File: config.mk
export PLATFORM = asap7
export DESIGN_NAME = booth_ctrl
export DESIGN_NICKNAME = d
export VERILOG_FILES = /design/src/rtl/booth_pkg.sv /design/src/rtl/booth_iter_cnt.sv /design/src/rtl/booth_ctrl.sv
export SDC_FILE = /design/constraint.sdc
export NUM_CORES = 1
export LEC_CHECK = 0
export BUFFER_PORTS_ARGS = -buffer_cell BUFx2_ASAP7_75t_R
export CAP_MARGIN = 20
export CORE_MARGIN = 2
export CORE_UTILIZATION = 57
export CORNER = WC
export DETAILED_ROUTE_END_ITERATION = 8
export PLACE_DENSITY = 0.83
export SETUP_SLACK_MARGIN = 30.0
export SLEW_MARGIN = 20
export SYNTH_ARGS = -nofsm -noshare
export SYNTH_HDL_FRONTEND = slang
export SYNTH_SLANG_ARGS = --single-unit
File: constraint.sdc
# times in ps, capacitances in fF
create_clock -name clk -period 935 [get_ports clk]
set_input_delay 46.75 -clock clk [delete_from_list [all_inputs] [get_ports clk]]
set_output_delay 46.75 -clock clk [all_outputs]
set_load 1 [all_outputs]
File: src/rtl/booth_pkg.sv
// Shared types for the radix-2 Booth sequencer: state encoding, op codes,
// Booth pair codes and the registered control-strobe bundle.
package booth_pkg;

  typedef enum logic [2:0] {
    IDLE  = 3'd0,
    LOAD  = 3'd1,
    EVAL  = 3'd2,
    ARITH = 3'd3,
    SHIFT = 3'd4,
    DONE  = 3'd5
  } booth_state_t;

  localparam logic       OP_ADD   = 1'b0;
  localparam logic       OP_SUB   = 1'b1;
  localparam logic [1:0] PAIR_ADD = 2'b01;
  localparam logic [1:0] PAIR_SUB = 2'b10;

  typedef struct packed {
    logic ld_m;
    logic ld_q;
    logic clr_a;
    logic ld_a;
    logic addsub;
    logic sft;
    logic clr_ff;
    logic ld_ff;
    logic busy;
    logic done;
  } booth_ctrl_t;

  // Strobes are a pure function of state (and the latched op), so the
  // register holding them is exactly the Moore decode of the state register.
  function automatic booth_ctrl_t decode_ctrl(input booth_state_t st, input logic op);
    booth_ctrl_t c;
    c = '0;
    case (st)
      LOAD: begin
        c.ld_m   = 1'b1;
        c.ld_q   = 1'b1;
        c.clr_a  = 1'b1;
        c.clr_ff = 1'b1;
        c.busy   = 1'b1;
      end
      EVAL:  c.busy = 1'b1;
      ARITH: begin
        c.ld_a   = 1'b1;
        c.addsub = op;
        c.busy   = 1'b1;
      end
      SHIFT: begin
        c.sft   = 1'b1;
        c.ld_ff = 1'b1;
        c.busy  = 1'b1;
      end
      DONE: begin
        c.done = 1'b1;
        c.busy = 1'b1;
      end
      default: c = '0;
    endcase
    return c;
  endfunction

endpackage

File: src/rtl/booth_iter_cnt.sv
// Booth iteration down-counter: loads WIDTH, decrements once per shift,
// flags the final iteration (count == 1). Never wraps below zero.
module booth_iter_cnt #(
  parameter int WIDTH = 8,
  localparam int CNT_W = $clog2(WIDTH + 1)
) (
  input  logic clk,
  input  logic reset,
  input  logic load,
  input  logic dec,
  output logic last
);

  logic [CNT_W-1:0] count;

  always_ff @(posedge clk or negedge reset) begin
    if (!reset) begin
      count <= '0;
    end else if (load) begin
      count <= CNT_W'(WIDTH);
    end else if (dec && (count != '0)) begin
      count <= count - CNT_W'(1);
    end
  end

  assign last = (count == CNT_W'(1));

endmodule

File: src/rtl/booth_ctrl.sv
// Radix-2 Booth multiplier sequencer (Moore, registered strobes).
// Optional BOOTH_DONE_HOLD_EN: adds done_ack and holds DONE until it is seen.
module booth_ctrl
  import booth_pkg::*;
#(
  parameter int WIDTH = 8
) (
  input  logic clk,
  input  logic reset,
  input  logic start,
  input  logic q0,
  input  logic qm1,
`ifdef BOOTH_DONE_HOLD_EN
  input  logic done_ack,
`endif
  output logic ld_m,
  output logic ld_q,
  output logic clr_a,
  output logic ld_a,
  output logic addsub,
  output logic sft,
  output logic clr_ff,
  output logic ld_ff,
  output logic busy,
  output logic done
);

  booth_state_t state, state_nxt;
  logic         op, op_nxt;
  logic         cnt_last;
  booth_ctrl_t  ctrl;

  booth_iter_cnt #(.WIDTH(WIDTH)) u_iter_cnt (
    .clk   (clk),
    .reset (reset),
    .load  (state == LOAD),
    .dec   (state == SHIFT),
    .last  (cnt_last)
  );

  always_comb begin
    state_nxt = state;
    op_nxt    = op;
    case (state)
      IDLE:  if (start) state_nxt = LOAD;
      LOAD:  state_nxt = EVAL;
      EVAL: begin
        case ({q0, qm1})
          PAIR_ADD: begin
            state_nxt = ARITH;
            op_nxt    = OP_ADD;
          end
          PAIR_SUB: begin
            state_nxt = ARITH;
            op_nxt    = OP_SUB;
          end
          default:  state_nxt = SHIFT;
        endcase
      end
      ARITH: state_nxt = SHIFT;
      SHIFT: state_nxt = cnt_last ? DONE : EVAL;
`ifdef BOOTH_DONE_HOLD_EN
      DONE:  if (done_ack) state_nxt = IDLE;
`else
      DONE:  state_nxt = IDLE;
`endif
      default: state_nxt = IDLE;
    endcase
  end

  // Strobes registered from the next state so they line up with the state register.
  always_ff @(posedge clk or negedge reset) begin
    if (!reset) begin
      state <= IDLE;
      op    <= OP_ADD;
      ctrl  <= '0;
    end else begin
      state <= state_nxt;
      op    <= op_nxt;
      ctrl  <= decode_ctrl(state_nxt, op_nxt);
    end
  end

  assign ld_m   = ctrl.ld_m;
  assign ld_q   = ctrl.ld_q;
  assign clr_a  = ctrl.clr_a;
  assign ld_a   = ctrl.ld_a;
  assign addsub = ctrl.addsub;
  assign sft    = ctrl.sft;
  assign clr_ff = ctrl.clr_ff;
  assign ld_ff  = ctrl.ld_ff;
  assign busy   = ctrl.busy;
  assign done   = ctrl.done;

endmodule

# Yosys cells after proc, flatten, opt, wreduce, memory -nomap -nowiden
# Cells that the tools add are included.
totals:
  ff_bits: 17
  in_bits: 5
op_classes:
  add_sub_neg: 1
  n_eq_ne: 12
  n_mux: 14
  n_reduce_logical: 6
op_table:
  columns: ["operator", "n"]
  rows:
  - ["$pmux W3 S5", 1]
  - ["$eq A3 B2 Y1 const B", 4]
  - ["$mux W3", 4]
  - ["$eq A3 B3 Y1 const B", 3]
  - ["$mux W4", 2]
  - ["$eq A3 B1 Y1 const B", 2]
  - ["$mux W1", 5]
  - ["$reduce_or A5 Y1", 1]
  - ["$eq A4 B1 Y1 const B", 1]
  - ["$reduce_bool A4 Y1", 1]
  - ["$sub A4 B1 Y4 const B", 1]
  - ["$logic_not A3 Y1", 1]
  - ["$eq A2 B1 Y1 const B", 1]
  - ["$eq A2 B2 Y1 const B", 1]
  - ["$mux W2", 1]
  - ["$pmux W1 S2", 1]
  - ["$reduce_bool A2 Y1", 1]
  - ["$reduce_or A2 Y1", 1]
  - ["$logic_and A1 B1 Y1", 1]

# Logic depth before layout (Yosys ltp)
logic_depth:
  word_depth: 7
  ltp_mapped: 5
  depth_no_buf: 4

# By module
# Synthesis repeated with hierarchy kept, for this count alone.
unflattened:
  hier_cells: 65
  area_unflattened_um2: 9.404
modules_own_cells:
  columns: ["mod", "instances", "cells_each", "area_per_inst_um2", "seq_area_each_um2"]
  rows:
  - ["booth_ctrl", 1, 42, 6.124, 3.412]
  - ["booth_iter_cnt", 1, 23, 3.280, 1.516]

# Least setup slack after synthesis
# Ideal clock, no wire load.
synth_timing:
  path_kind: "register to register"
  startpoint: "register state[2]"
  endpoint: "register state[2]"
  setup_ps: 33.7
  arrival_ps: 282.3
  t_required_ps: 901.3
  path_slack_ps: 619.0
  stages_incl_launch_ff: 6
  n_path_buf: 1
  path_cell_list: "DFFASRHQNx1 -> INVx4 -> AND3x2 -> AND3x1 -> BUFx6f -> OR2x6"
synth_between:
  elab_chain_len: 2
  elab_cells_between_ends: 7
  cone_classes: "eq/ne: 4; mux: 2; reduce/logical: 1"
synth_lines:
  columns: ["element", "line", "rtl"]
  rows:
  - ["from (decl)", "booth_ctrl.sv:28", "booth_state_t state, state_nxt;"]
  - ["from (signal assigned)", "booth_ctrl.sv:78", "state <= state_nxt;"]
  - ["$eq A3 B3 Y1, or another cell as far along", "booth_ctrl.sv:44", "case (state)"]
  - ["$pmux W3 S5 (*)", "booth_ctrl.sv:44", null]
  - ["net state_nxt[2]", "booth_ctrl.sv:28", null]
# Mark *: on every way through the listed nets, which the timed path passes. The rest lies on a longest branch.
# A chain may end at the register's enable or synchronous reset.

# Final worst setup path
layout_timing:
  startpoint: "register state[2]"
  endpoint: "register u_iter_cnt.count[2]"
layout_between:
  elab_chain_len: 3
  elab_cells_between_ends: 5
  cone_classes: "eq/ne: 2; mux: 1; reduce/logical: 2"
layout_lines:
  columns: ["element", "line", "rtl"]
  rows:
  - ["$eq A3 B3 Y1", "booth_ctrl.sv:37", ".dec (state == SHIFT),"]
  - ["$logic_and A1 B1 Y1", "booth_iter_cnt.sv:21", "end else if (dec && (count != '0)) begin"]
  - ["$reduce_bool A2 Y1 (no source line)", null, null]
  - ["to (signal assigned)", "booth_iter_cnt.sv:20", "count <= CNT_W'(WIDTH);"]
  - ["to (signal assigned)", "booth_iter_cnt.sv:22", "count <= count - CNT_W'(1);"]
  - ["to (decl)", "booth_iter_cnt.sv:14", "logic [CNT_W-1:0] count;"]
# Parallel ways exist; a longest one is shown, timed or not.

==> results.json <==
{
  "status": "complete, no violations",
  "clock_latency_ps": 61,
  "gp_congestion": 0.519,
  "grt_max_degree": 14,
  "vias_per_cell": 5.24,
  "initial_core_util": 0.627,
  "slew_viol_final": 0,
  "worst_setup_path_start_kind": "flop",
  "cts_root_buffer": "BUFx2",
  "clkTransAtPathRegs_ps": 35,
  "postLayoutCoreUtil": 0.761,
  "drt_pre_antenna_iters": 2,
  "cp-end-kind": "flop",
  "coreArea_um2": 15.3,
  "drt.antenna.violating_nets": 0,
  "syn_inst": 65,
  "cts_buffers": 3,
  "drc": 0,
  "finalClockSkew_ps": 4.27,
  "num_vias": 613,
  "hpwl_um": 128,
  "synth_top_area_share": 0.514,
  "clk_path_buf_depth": 2,
  "die_area_um2": 65.6,
  "ys_seq_elements": 13,
  "leakagePower_nw": 109,
  "first_iter_violations": 8,
  "portBuffers": 14,
  "cts_setup_buffers": 0,
  "ios": 15,
  "area_delta_synth_final_pct": 21.4,
  "finalCriticalPeriod_ps": 329,
  "grt_pass1_wl_um": 257,
  "placementRows": 14,
  "synth_warnings": 1,
  "max-vdd-ir-drop_mv": 1.14,
  "setup.worst_path.class": "flop to flop",
  "antenna_cells": 0,
  "drt-total-wl_um": 157,
  "synthTopCellsByArea": "DFFASRHQNx1 (51%), INVx1 (6.8%), OA21x2 (6.4%)",
  "synth_cell_type_count": 23,
  "die_height_um": 8.10,
  "drive_gt1_frac": 0.371,
  "seq_area_frac_synth": 0.514,
  "finalCritPeriodShare": 0.351,
  "synth_area_per_cell_um2": 0.148,
  "max-cap-violations": 0,
  "fillCellCount": 87,
  "htree_levels": 1,
  "cts_tree": "built",
  "setup-tns-final_ps": 0,
  "critPathRequiredTime_ps": 968,
  "final_nets": 95,
  "finalHoldViolations": 0,
  "die_w_um": 8.10,
  "drt-wirelength-per-cell_um": 1.34,
  "synth_top_cell_by_area": "DFFASRHQNx1",
  "setup_violations": 0,
  "cts.sinks": 13,
  "fmax_ghz": 3.04,
  "grt_setup_unrepaired": "no",
  "syn_area_um2": 9.59,
  "grt_pass1_vias": 568,
  "worstMarginPinSlew_ps": 116,
  "power.density_nw_per_um2": 4490,
  "slew_headroom": 0.636,
  "path_max_fanout": 6,
  "grt_usage": 0.0317,
  "hold_class": "input port to asynchronous set/reset pin",
  "worst_ep_arrival_time_ps": 362,
  "overflow": 0
}
==> through the flow <==
stage | power, W | instance area, um^2 | hold slack (ps) | cells | setup WS (ps)
after global routing | 0.0000546 | 11.6 | 5.64 | 117 | 600
after global placement | 0.0000448 | 11.3 | 60.4 | 112 | 617
after CTS | 0.0000525 | 11.6 | 8.41 | 117 | 608
after floorplan | 0.0000423 | 10.1 | 18.5 | 77 | 619
after detailed placement | 0.0000453 | 11.3 | 60.5 | 112 | 613
final | 0.0000523 | 11.6 | 8.27 | 117 | 606
==> sequential cells by signal, summed over array words and instances (netlist names) <==
register / count
state: 3
u_iter_cnt.count: 4
busy: 1
done: 1
clr_a: 1
ld_ff: 1
addsub: 1
ld_a: 1
==> power by group <==
part | switching, W | internal [W] | leakage, nW
combinational | 0.0000101 | 0.0000125 | 77.5
clock | 0.00000400 | 0.00000337 | 3.77
sequential | 0.00000506 | 0.0000172 | 27.8
==> what timing repair did <==
action,4_1_cts,5_1_grt
hold buffers,1,0
endpoints found under the hold margin,13,0
gates resized for setup,0,0
==> metal layers <==
layer,vias to the layer above,wire length [um],global-route usage
M6,0,0,0
M1,235,-,-
M4,8,16,0.0209
M7,-,0,0
M3,28,73,0.0571
M2,342,62,0.0622
M5,0,4,0.0168
==> critical path, stage by stage (launching register included) <==
cell	delay [ps]
DFFASRHQNx1	129
INVx4	28
AND5x2	71
AND3x1	40
OA21x2	31
==> cells by family after synthesis <==
group | share of synthesized area
buffers and inverters | 0.147
AND/OR/NAND/NOR | 0.210
flip-flops | 0.514
AO/OA/AOI/OAI | 0.106
XOR/XNOR | 0.0182
other | 0.00456
==> final cells by class <==
type / instances / area [um^2] / share of cell area
Tap cell: 28 / 0.816 / 0.0701
Tie cell: 13 / 0.569 / 0.0488
Multi-Input combinational cell: 28 / 3.21 / 0.275
Clock buffer: 4 / 0.292 / 0.0250
Sequential cell: 13 / 4.93 / 0.423
Timing Repair Buffer: 15 / 1.09 / 0.0939
Inverter: 16 / 0.744 / 0.0638
==> synthesized netlist by cell type <==
cell type	number
BUFx6f	2
BUFx2	4
AOI22x1	1
TIEHIx1	1
XOR2x1	1
AO21x1	1
AND3x2	1
INVx1	15
OA21x2	6
NOR2x1	3
OR3x2	1
AOI211x1	1
DFFASRHQNx1	13
INVx4	1
AND5x2	1
OR5x1	1
AND4x2	2
AND3x1	4
AND2x2	1
OR2x6	1
AND5x1	1
OR3x1	2
BUFx3	1
==> final timing paths <==
path / slack, ps / from / to / cells after the start
worst min-delay path: 8 / reset / clr_a$_DFF_PN0_ / 2
worst max register to register: 606 / state[2]$_DFF_PN0_ / u_iter_cnt.count[2]$_DFFE_PN0P_ / 4
worst min register to register: 91 / u_iter_cnt.count[3]$_DFFE_PN0P_ / u_iter_cnt.count[3]$_DFFE_PN0P_ / 1
min in group clk: 16 / start / clr_a$_DFF_PN0_ / 2
max in group asynchronous: 899 / reset / u_iter_cnt.count[0]$_DFFE_PN0P_ / 2
worst max-delay path: 606 / state[2]$_DFF_PN0_ / u_iter_cnt.count[2]$_DFFE_PN0P_ / 4
==> cell usage in the layout (no fill, tap or decap), types with 2 or more instances in the layout <==
master       instances
NOR2x1               3
AND4x2               2
TIEHIx1             13
DFFASRHQNx1         13
INVx1               15
AND3x1               4
OR3x1                2
OA21x2               6
BUFx2               19
Power figures use the tool's default switching activity.
